**src/rtl/down_counter_timer_if.sv**
```systemverilog
// Handshake bundle for down_counter_timer: control/load inputs and count/status outputs.
interface down_counter_timer_if #(
  parameter int unsigned WIDTH = 30
) ();
  logic             load;
  logic [WIDTH-1:0] load_val;
  logic             start;
  logic             pause;
  logic             dec;
  logic [WIDTH-1:0] count;
  logic             busy;
  logic             done;
  logic             expired;

  modport master (
    output load, load_val, start, pause, dec,
    input  count, busy, done, expired
  );

  modport slave (
    input  load, load_val, start, pause, dec,
    output count, busy, done, expired
  );
endinterface

```
**src/rtl/down_counter_timer.sv**
```systemverilog
// Programmable down-counter/timer with done pulse and sticky expired state.
// Optional periodic mode: define AUTO_RELOAD_EN to reload and keep running on expiry.
module down_counter_timer #(
  parameter int unsigned WIDTH = 30
) (
  input logic              clk,
  input logic              clr_n,
  down_counter_timer_if.slave bus
);

  typedef enum logic [1:0] {StIdle, StRun, StPaused, StExpired} state_e;

  state_e           state_q, state_d;
  logic [WIDTH-1:0] count_q, count_d;
  logic [WIDTH-1:0] reload_q, reload_d;
  logic             done_q, done_d;

  always_ff @(posedge clk or negedge clr_n) begin
    if (!clr_n) begin
      state_q  <= StIdle;
      count_q  <= '0;
      reload_q <= '0;
      done_q   <= 1'b0;
    end else begin
      state_q  <= state_d;
      count_q  <= count_d;
      reload_q <= reload_d;
      done_q   <= done_d;
    end
  end

  always_comb begin
    state_d  = state_q;
    count_d  = count_q;
    reload_d = reload_q;
    done_d   = 1'b0;
    if (bus.load) begin
      count_d  = bus.load_val;
      reload_d = bus.load_val;
      state_d  = StIdle;
    end else begin
      unique case (state_q)
        StIdle: begin
          if (bus.start) begin
            if (count_q != '0) begin
              state_d = StRun;
            end else begin
              state_d = StExpired;
              done_d  = 1'b1;
            end
          end
        end
        StRun: begin
          if (bus.pause) begin
            state_d = StPaused;
          end else if (bus.dec && (count_q != '0)) begin
            if (count_q == WIDTH'(1)) begin
              done_d = 1'b1;
`ifdef AUTO_RELOAD_EN
              count_d = reload_q;
`else
              count_d = '0;
              state_d = StExpired;
`endif
            end else begin
              count_d = count_q - WIDTH'(1);
            end
          end
        end
        StPaused: begin
          // start takes precedence over a simultaneous pause here
          if (bus.start) begin
            state_d = StRun;
          end
        end
        StExpired: begin
          if (bus.start) begin
            if (reload_q != '0) begin
              count_d = reload_q;
              state_d = StRun;
            end else begin
              done_d = 1'b1;
            end
          end
        end
        default: state_d = StIdle;
      endcase
    end
  end

  assign bus.count   = count_q;
  assign bus.done    = done_q;
  assign bus.busy    = (state_q == StRun) || (state_q == StPaused);
  assign bus.expired = (state_q == StExpired);

endmodule
```
**src/flat_wrapper.sv**
```systemverilog
// flat-port wrapper written by rule: the top's interface ports become plain ports
module down_counter_timer_flat 
#(
  parameter int unsigned WIDTH = 30
)
  (clk, clr_n, bus_load, bus_load_val, bus_start, bus_pause, bus_dec, bus_count, bus_busy, bus_done, bus_expired);
  down_counter_timer_if #(.WIDTH(WIDTH)) bus_i ();
  input logic clk;
  input logic clr_n;
  input wire logic [$bits(bus_i.load)-1:0] bus_load;
  input wire logic [$bits(bus_i.load_val)-1:0] bus_load_val;
  input wire logic [$bits(bus_i.start)-1:0] bus_start;
  input wire logic [$bits(bus_i.pause)-1:0] bus_pause;
  input wire logic [$bits(bus_i.dec)-1:0] bus_dec;
  output wire logic [$bits(bus_i.count)-1:0] bus_count;
  output wire logic [$bits(bus_i.busy)-1:0] bus_busy;
  output wire logic [$bits(bus_i.done)-1:0] bus_done;
  output wire logic [$bits(bus_i.expired)-1:0] bus_expired;
  assign bus_i.load = bus_load;
  assign bus_i.load_val = bus_load_val;
  assign bus_i.start = bus_start;
  assign bus_i.pause = bus_pause;
  assign bus_i.dec = bus_dec;
  assign bus_count = bus_i.count;
  assign bus_busy = bus_i.busy;
  assign bus_done = bus_i.done;
  assign bus_expired = bus_i.expired;
  down_counter_timer #(.WIDTH(WIDTH)) u_core (.clk(clk), .clr_n(clr_n), .bus(bus_i));
endmodule
```
**config.mk**
```make
export PLATFORM = ihp-sg13g2
export DESIGN_NAME = down_counter_timer_flat
export DESIGN_NICKNAME = d
export VERILOG_FILES = /design/src/rtl/down_counter_timer_if.sv /design/src/rtl/down_counter_timer.sv /design/src/flat_wrapper.sv
export SDC_FILE = /design/constraint.sdc
export NUM_CORES = 1
export LEC_CHECK = 0
export BUFFER_PORTS_ARGS = -buffer_cell sg13g2_buf_2
export CAP_MARGIN = 25
export CORE_ASPECT_RATIO = 0.6
export CORE_UTILIZATION = 25
export CTS_BUF_LIST = sg13g2_buf_8
export DETAILED_ROUTE_END_ITERATION = 16
export GPL_TIMING_DRIVEN = 0
export MAX_ROUTING_LAYER = Metal4
export SETUP_SLACK_MARGIN = 0.15
export SLEW_MARGIN = 20
export SYNTH_ARGS = -nofsm -noshare
export SYNTH_HDL_FRONTEND = slang
export SYNTH_SLANG_ARGS = --single-unit
```
**constraint.sdc**
```tcl
create_clock -name clk -period 1.87 [get_ports clk]
set_input_delay 0.187 -clock clk [delete_from_list [all_inputs] [get_ports clk]]
set_output_delay 0.187 -clock clk [all_outputs]
set_load 0.01 [all_outputs]
```
==> results of run 1 <==
-- worst register-to-register path, delay by kind of cell, from the launching register on --
kind / cells / stage delay [ns]
AOI/OAI and AO/OA: 3 / 0.38
DFF: 1 / 0.22
and+or+nand+nor: 3 / 0.57
buffers and inverters: 6 / 0.49
-- metal layers --
layer,vias up,share of wire,GRT usage
Metal3,168,0.55,0.143
Metal2,1867,0.41,0.136
Metal5,-,0,-
Metal1,1957,-,-
Metal4,0,0.039,0
-- area by class of cell --
| cell class | instances | area [µm²] |
|---|---|---|
| fillers | 1751 | 17600 |
| flip-flops and latches | 63 | 3090 |
| clock inverters | 1 | 5.44 |
| plain buffers | 31 | 426 |
| inverters | 32 | 176 |
| clock buffers | 17 | 401 |
| repair buffers | 140 | 1530 |
| multi-input cells | 325 | 3400 |
-- power by group through the flow --
stage,combinational [W],sequential (W),clock (W)
2_1_floorplan,0.000445,0.00223,0
3_3_place_gp,0.000775,0.00224,0
3_5_place_dp,0.000808,0.00224,0
4_1_cts,0.000847,0.00223,0.00108
5_1_grt,0.00107,0.00226,0.00114
6_report,0.000996,0.00224,0.00107
-- worst max path at each step --
stage | to | cells past startpoint | slack, ns | start
after floorplan | u_core.bus.count[6] | 8 | 0.33 | u_core.bus.count[1]
after global placement | u_core.bus.count[14] | 7 | -0.38 | u_core.bus.count[13]
after detailed placement | u_core.bus.count[2] | 11 | -0.88 | u_core.bus.count[0]
after CTS | u_core.reload_q[22] | 10 | 0.16 | bus_load
after global routing | u_core.bus.count[17] | 12 | 0.009 | u_core.bus.count[17]
final | u_core.bus.count[18] | 12 | 0.09 | u_core.bus.count[17]
-- timing repair --
| action | CTS | global route |
|---|---|---|
| cloned | 0 | 0 |
| pin swaps | 6 | 18 |
| hold buffers | 0 | 0 |
| endpoints found under the setup margin | 54 | 53 |
| gates resized for setup | 33 | 51 |
| setup buffers | 14 | 23 |
-- flip-flops by register name (all words and copies together), names as in the netlist --
name / flops
u_core.bus.count: 30
u_core.bus.done: 1
u_core.reload_q: 30
u_core.state_q: 2
-- cells in the final DEF (no fill, tap or decap), types with 2 or more instances in the layout --
master,n
nor2b_1,13
mux2_1,22
or4_1,3
or3_1,2
nand3_1,21
xnor2_1,3
buf_4,4
nand2_1,31
nor2_1,21
buf_1,59
a21o_1,12
nand2b_1,15
a221oi_1,2
and3_1,3
xor2_1,4
a21oi_2,2
inv_1,32
dfrbpq_1,62
nand2_2,3
nand3b_1,3
nor4_1,9
nand4_1,8
nor2_2,5
nor3_1,12
nor4_2,8
a21oi_1,37
a22oi_1,14
o21ai_1,60
and2_1,7
buf_2,89
buf_8,26
buf_16,10
-- logic make-up after synthesis --
kind of cell | after synthesis
xor+xnor | 7
mux | 22
compound gates | 127
simple gates | 169
buf+inv | 63
flops | 63
-- per-stage QoR --
step / setup TNS (ns) / setup slack, ns
after floorplan: 0 / 0.326
after global placement: -10.03 / -0.380
after detailed placement: -26.56 / -0.882
after CTS: 0 / 0.158
after global routing: 0 / 0.00887
final: 0 / 0.0950
==> out/results.ini, run 1 <==
[timing]
setup_viol = 0
fmax_ghz = 0.563
worst_clock_skew_ns = 0.00485
hold_violations = 0
fin_crit_sh = 0.949
timing.hold.ws_ns = 0.136
slew_headroom = 0.819
rsz0062_at_grt = yes
period_needed_ns = 1.78
tightestPinTransition_ns = 0.454
fanout_violations = 1
slew_violations = 0

[worst_setup_path]
timing.critical_path.buf_inv = 6
crit_required_ns = 1.98
max_stage_delay_ns = 0.27
arrival_ns = 1.89
crit_path_top_delay_cell = nor3_1
cp_max_fo = 7
path_class = register to register
reg2reg_from = u_core.bus.count[17]
r2r_cells = 12
startpoint_type = register
path_cells = nor3_1 > nand4_1 > o21ai_1 > buf_1 > buf_1 > buf_1 > buf_1 > buf_2 > buf_8 > nor3_1 > o21ai_1 > a21o_1
cp_top_family = simple AND/OR/NAND/NOR gates
r2r-end = u_core.bus.count[18]
worst_setup_path_end_kind = register
rrSetupSlack_ns = 0.09
timing.critical_path.mode_cell = buf_1

[hold_path]
worst_hold_path.endpoint = u_core.reload_q[11]
holdPathStages = 3
min_from = bus_load_val[11]
hold_path_class = input port to register

[clock_tree]
htreeDepth = 4
root_buffer = buf_8
tritoncts = built
clk_path_buf_depth = 2
numClockSinks = 63
cts_buffers = 17
clk_pin_slew_ns = 0.03
clk_latency_ns = 0.23

[placement]
gp_congestion = 0.611
io_buffers = 68
placed_area_um2 = 7730
place_inst = 554
hpwl_um = 16800

[power_and_ir_drop]
p_leak_nw = 1160
totalPowerFinal_w = 0.00431
p_per_area_nw_per_um2 = 477
worst_ir_drop_vdd_mv = 7.18
power_switching_w = 0.00106
p_clk_frac = 0.249
p_int_w = 0.00325
seq_power_share = 0.519
comb_power_share = 0.231
p_sw_frac = 0.246

[drt]
drtAntennaViolNets = 0
firstDrtPassIters = 5
metal2_length_um = 9130
drt_iter0_markers = 346
vias_per_cell = 6.56
dr_wl_metal4_um = 854
drcViolationCount = 0
wl_um = 22100
wl_per_cell_um = 36.3
vias = 3992
wl_metal3_um = 12100

[cells_and_area]
diodes = 0
stdcell_count = 609
final_area_um2 = 9030
nNetsFinal = 646
finish.utilization = 0.339
area_growth_pct = 31.5
drive_above_1_share = 0.250

[grt]
grt_max_degree = 17
antenna_found_initial = 0
grt_overflow = 0
track_usage = 0.0975
grt_pass1_vias = 4117
grt_pass1_wl_um = 30800

[logic_synthesis]
synth_comb_area_leader = simple AND/OR/NAND/NOR gates
synth_common_cells = 63 x dfrbpq_1, 60 x o21ai_1, 39 x a21oi_1, 34 x nand2_1, 32 x inv_1
yosysTopAreaCell = dfrbpq_1
synth_seq_cells = 63
netlist_top_cells_area = dfrbpq_1 45%, o21ai_1 7.9%, mux2_1 5.8%
synthSimpleGateAreaFrac = 0.228
yosysWarnings = 1
ys_seq_area_frac = 0.450
syn_nets = 487
synthMuxAreaShare = 0.0582
yosysMostFrequentCell = dfrbpq_1
synth-xor-area-share = 0.0148
avgSynthCellArea_um2 = 15.2
netlist_instances = 451
synth-main-ff-cell = dfrbpq_1
netlist_area_um2 = 6860
synth_top_area_frac = 0.450
synth_cell_types = 30
synth_compound_area_frac = 0.179

[run_status]
violations = fanout limit
status = complete, but fails checks

[die]
start_util = 0.258
dieArea_um2 = 40700
rows = 33
chipHeight_um = 163
die_x_um = 249
io_pins = 69
taps = 0
core_um2 = 26600

[job]
drv_cap = 0

Power figures use the tool's default switching activity.
==> inputs of run 2 (changes only) <==
- CORE_UTILIZATION: 25 -> 53
- PLACE_DENSITY: unset -> 0.8
- clock period: 1.87 -> 1.4 ns (I/O delays scaled with it)
==> run 2 against run 1 <==
The run ends with fanout limit, setup timing unresolved. Die area fell by 45%. Cell count rose by 4.9%. Sequential power rose by 34%.
==> out/results.ini, run 2 (synthesized netlist as in run 1, its figures left out) <==
[worst_setup_path]
startpoint_type = register
max_stage_delay_ns = 0.21
r2r-end = u_core.bus.count[28]
cp_top_family = simple AND/OR/NAND/NOR gates
path_class = register to register
endpoint = u_core.bus.count[28]
reg2reg_from = u_core.bus.count[0]
rrSetupSlack_ns = -0.39
timing.critical_path.buf_inv = 6
cp_max_fo = 8
crit_path_top_delay_cell = nor4_2
worst_setup_path_end_kind = register
r2r_cells = 12
cp-startpoint = u_core.bus.count[0]
crit_required_ns = 1.49
path_depth = 12
path_cells = buf_8 > buf_16 > nor4_2 > buf_1 > buf_2 > and4_1 > buf_8 > buf_16 > nand4_1 > o21ai_1 > nand3_1 > o21ai_1
arrival_ns = 1.88

[cells_and_area]
area_growth_pct = 38.9
diodes = 0
most-common-layout-cells = 86 x buf_2, 64 x buf_1, 60 x o21ai_1
drive_above_1_share = 0.285
ff_latch_area_um2 = 3100
fillerInstances = 468
multi_input_area_um2 = 3500
nNetsFinal = 663
final_common_cell = buf_2
finish.utilization = 0.783

[timing]
period_needed_ns = 1.79
slew_violations = 0
fmax_ghz = 0.559
fin_ws_ns = -0.388
setup_viol = 33
worst_clock_skew_ns = 0.00630
tightestPinTransition_ns = 0.387
timing.hold.ws_ns = 0.0875
rsz0062_at_grt = yes
fin_crit_sh = 1.28
slew_headroom = 0.846
hold_violations = 0
fanout_violations = 1
setup_tns_ns = -9.31

[run_status]
status = complete, but fails checks
violations = fanout limit, setup timing

[power_and_ir_drop]
worst_ir_drop_vdd_mv = 15.9
p_per_area_nw_per_um2 = 617
p_leak_nw = 257

[grt]
grt_overflow = 0
track_usage = 0.179
grt_max_degree = 17
antenna_found_initial = 0
grt_pass1_wl_um = 32400
grt_pass1_vias = 4402

[placement]
gp_congestion = 0.623
hpwl_um = 14500
io_buffers = 68

[drt]
vias_per_cell = 6.91
wl_um = 21700
firstDrtPassIters = 6
wl_per_cell_um = 34.0
drtAntennaViolNets = 0
vias = 4415
drcViolationCount = 0
drt_iter0_markers = 382

[clock_tree]
root_buffer = buf_8
numClockSinks = 63
cts_buffers = 17
clk_pin_slew_ns = 0.03
clk_path_buf_depth = 2
htreeDepth = 4
holdBufCountCts = 0
clk_latency_ns = 0.23
tritoncts = built

[die]
die_x_um = 182
core_um2 = 12200
chipHeight_um = 123
start_util = 0.564
taps = 0
io_pins = 69
dieArea_um2 = 22400
rows = 22

[job]
drv_cap = 0

[hold_path]
hold_path_class = input port to register

[run 2: cell types whose count changed in the layout (fill, tap and decap cells not counted), sizes merged]
cell,previous run,this run
buf,188,205
inv,33,46
[run 2: area by class of cell]
class / count / area share
Buffer: 31 / 0.0495
Inverter: 32 / 0.0196
Clock inverter: 14 / 0.00800
Multi-Input combinational cell: 325 / 0.367
Timing Repair Buffer: 157 / 0.189
Clock buffer: 17 / 0.0421
Sequential cell: 63 / 0.325
[run 2: what timing repair did]
action,4_1_cts,5_1_grt
setup buffers,50,4
endpoints found under the setup margin,62,55
endpoints found under the hold margin,0,0
pin swaps,31,9
resized for setup,115,18
[run 2: through the flow]
step | power (W) | instances | worst slack [ns] | area (µm²)
after CTS | 0.00578 | 635 | -0.246 | 9420
after global routing | 0.00607 | 639 | -0.478 | 9530
after detailed placement | 0.00405 | 554 | -1.28 | 7760
final | 0.00588 | 639 | -0.388 | 9530
after floorplan | 0.00358 | 451 | -0.119 | 6890
after global placement | 0.00397 | 519 | -0.676 | 7500
[run 2: report_power, final]
part | internal [W] | switching (W)
Clock | 0.000913 | 0.000598
Combinational | 0.000697 | 0.000672
Sequential | 0.00277 | 0.000230
[run 2: how the worst min path moves through the flow]
stage / start / end / slack, ns / cells after the start
detailed placement: u_core.reload_q[5] / u_core.reload_q[5] / 0.30 / 2
global placement: u_core.reload_q[2] / u_core.reload_q[2] / 0.29 / 2
CTS: bus_load_val[21] / u_core.reload_q[21] / 0.08 / 3
finish: bus_load_val[8] / u_core.reload_q[8] / 0.09 / 3
global route: bus_load_val[21] / u_core.reload_q[21] / 0.07 / 3
floorplan: clr_n / u_core.bus.count[10] / 0.24 / 0
[run 2: tightest hold or removal path, delay by kind of cell]
family	cells	cell delay (ns)
buffers and inverters	1	0.06
AND/OR/NAND/NOR	1	0.04
AO/OA/AOI/OAI	1	0.04
[run 2: metal layers]
metal / GRT usage / vias up / wire length [µm]
Metal1: - / 1996 / -
Metal2: 0.285 / 2078 / 9110
Metal3: 0.233 / 341 / 10600
Metal4: 0.00321 / 0 / 1960
Metal5: - / - / 0
==> inputs of run 3 (changes only) <==
- BUFFER_PORTS_ARGS: -buffer_cell sg13g2_buf_2 -> -buffer_cell sg13g2_buf_4
==> run 3 against run 2 <==
The run still ends with fanout limit, setup timing unresolved. Via count is 5.2% higher. Register-to-register slack got worse by 0.11 ns. Design area increased by 5.2%. Combinational power grew 13%. Critical path depth rose by 1. Routed wire length grew 8.6%. Total power up 3.6%. Clock skew is 0.0020 ns higher. First-iteration DRC count up 64%. Critical path type unchanged. Largest power group unchanged. Clock-buffer cell count stayed put. Hold slack worse by 0.0050 ns. Sequential share of layout area fell by 1.5 points.
==> out/results.ini, run 3 (synthesized netlist as in run 1, its figures left out) <==
[hold_path]
min_from = bus_load_val[5]
holdPathStages = 3
worst_hold_path.endpoint = u_core.reload_q[5]
hold_path_class = input port to register

[worst_setup_path]
cp-startpoint = u_core.bus.count[13]
path_cells = nor4_2 > nand4_1 > o21ai_1 > buf_1 > buf_1 > buf_1 > buf_1 > buf_1 > buf_2 > buf_8 > nor3_2 > o21ai_1 > a21o_1
worst_setup_path_end_kind = register
arrival_ns = 2.01
max_stage_delay_ns = 0.28
rrSetupSlack_ns = -0.50
timing.critical_path.mode_cell = buf_1
crit_path_top_delay_cell = nor4_2
reg2reg_from = u_core.bus.count[13]
r2r-end = u_core.bus.count[18]
crit_required_ns = 1.51
cp_top_family = buffers and inverters
path_class = register to register
path_depth = 13
timing.critical_path.buf_inv = 7
startpoint_type = register
cp_max_fo = 6
r2r_cells = 13

[grt]
grt_overflow = 0
grt_pass1_wl_um = 31200
antenna_found_initial = 0
track_usage = 0.174
grt_pass1_vias = 4215
grt_max_degree = 17

[drt]
route.top_layer_used = Metal4
wl_per_cell_um = 37.2
vias = 4644
dr_wl_metal4_um = 3070
drtAntennaViolNets = 0
drt_iter0_markers = 625
drcViolationCount = 0
vias_per_cell = 7.32
metal2_length_um = 9540
wl_metal3_um = 11000
wl_um = 23600
firstDrtPassIters = 5

[power_and_ir_drop]
worst_ir_drop_vdd_mv = 13.9
comb_power_share = 0.255
p_sw_frac = 0.256
p_leak_nw = 245
p_clk_frac = 0.247
seq_power_share = 0.499
p_int_w = 0.00453
power_switching_w = 0.00156
p_per_area_nw_per_um2 = 608

[clock_tree]
cts_buffers = 17
clk_pin_slew_ns = 0.03
tritoncts = built
root_buffer = buf_8
clk_path_buf_depth = 2
htreeDepth = 4
clk_latency_ns = 0.23
numClockSinks = 63

[cells_and_area]
diodes = 0
fillerInstances = 407
final_common_cell = buf_4
stdcell_count = 634
final_area_um2 = 10000
drive_above_1_share = 0.306
finish.utilization = 0.823
most-common-layout-cells = 81 x buf_4, 60 x o21ai_1, 57 x buf_1
area_growth_pct = 46.1
nNetsFinal = 658

[die]
dieArea_um2 = 22400
start_util = 0.564
chipHeight_um = 123
io_pins = 69
die_x_um = 182
taps = 0
core_um2 = 12200
rows = 22

[timing]
tightestPinTransition_ns = 0.407
fin_ws_ns = -0.499
period_needed_ns = 1.90
slew_headroom = 0.838
fin_crit_sh = 1.36
fanout_violations = 1
fmax_ghz = 0.527
slew_violations = 0
setup_viol = 33
rsz0062_at_grt = yes
hold_violations = 0
timing.hold.ws_ns = 0.0825
worst_clock_skew_ns = 0.00826

[placement]
io_buffers = 68
gp_congestion = 0.619
place_inst = 554
placed_area_um2 = 8130
hpwl_um = 14800

[run_status]
violations = fanout limit, setup timing
status = complete, but fails checks

[job]
drv_cap = 0

-- run 3: cell types whose count changed in the layout (fill, tap and decap cells not counted), moves of 2 or more --
cell	before	now
dfrbpq_2	6	12
buf_16	10	12
nor4_2	14	16
a21oi_1	34	32
a21oi_2	5	7
nor4_1	3	1
buf_4	10	81
buf_1	64	57
buf_2	86	13
dfrbpq_1	57	51
buf_8	35	37
-- run 3: worst min-delay path: cells and delay by family --
family / cells / cell delay [ns]
buffers and inverters: 1 / 0.06
and+or+nand+nor: 1 / 0.04
AOI/OAI and AO/OA: 1 / 0.04
-- run 3: through the flow --
stage	TNS, ns	setup WS, ns	total power (W)
after global placement	-23.72	-0.695	0.00409
after detailed placement	-51.23	-1.39	0.00417
after CTS	-8.52	-0.316	0.00584
final	-13.49	-0.499	0.00609
after global routing	-14.84	-0.595	0.00626
after floorplan	-2.78	-0.119	0.00358
-- run 3: what timing repair did --
action	in CTS	in global routing
hold buffers	0	0
pin swaps	20	19
setup buffers	31	18
setup endpoints to repair	62	57
resized for setup	85	63
-- run 3: power groups by stage --
stage	Clock, W	Sequential, W	Combinational [W]
final	0.00150	0.00304	0.00155
after global routing	0.00157	0.00306	0.00163
after CTS	0.00149	0.00299	0.00136
after detailed placement	0	0.00300	0.00117
after global placement	0	0.00298	0.00111
after floorplan	0	0.00298	0.000600
-- run 3: routing by layer --
metal,GRT usage,vias up
Metal4,0.00481,0
Metal3,0.221,510
Metal5,-,-
Metal2,0.281,2148
Metal1,-,1986
-- run 3: how the worst max path moves through the flow --
stage | end
floorplan | u_core.bus.count[6]
global placement | u_core.bus.count[14]
detailed placement | u_core.bus.count[3]
CTS | u_core.bus.count[18]
global route | u_core.bus.count[18]
finish | u_core.bus.count[18]
-- run 3: layout make-up --
cell class | count | area (µm²) | share of cell area
inverter | 32 | 180 | 0.0179
clock buffer | 17 | 401 | 0.0400
buffer | 31 | 501 | 0.0500
timing repair buffer | 152 | 2220 | 0.222
clock inverter | 14 | 76.2 | 0.00760
multi-input combinational | 325 | 3530 | 0.353
sequential | 63 | 3110 | 0.310
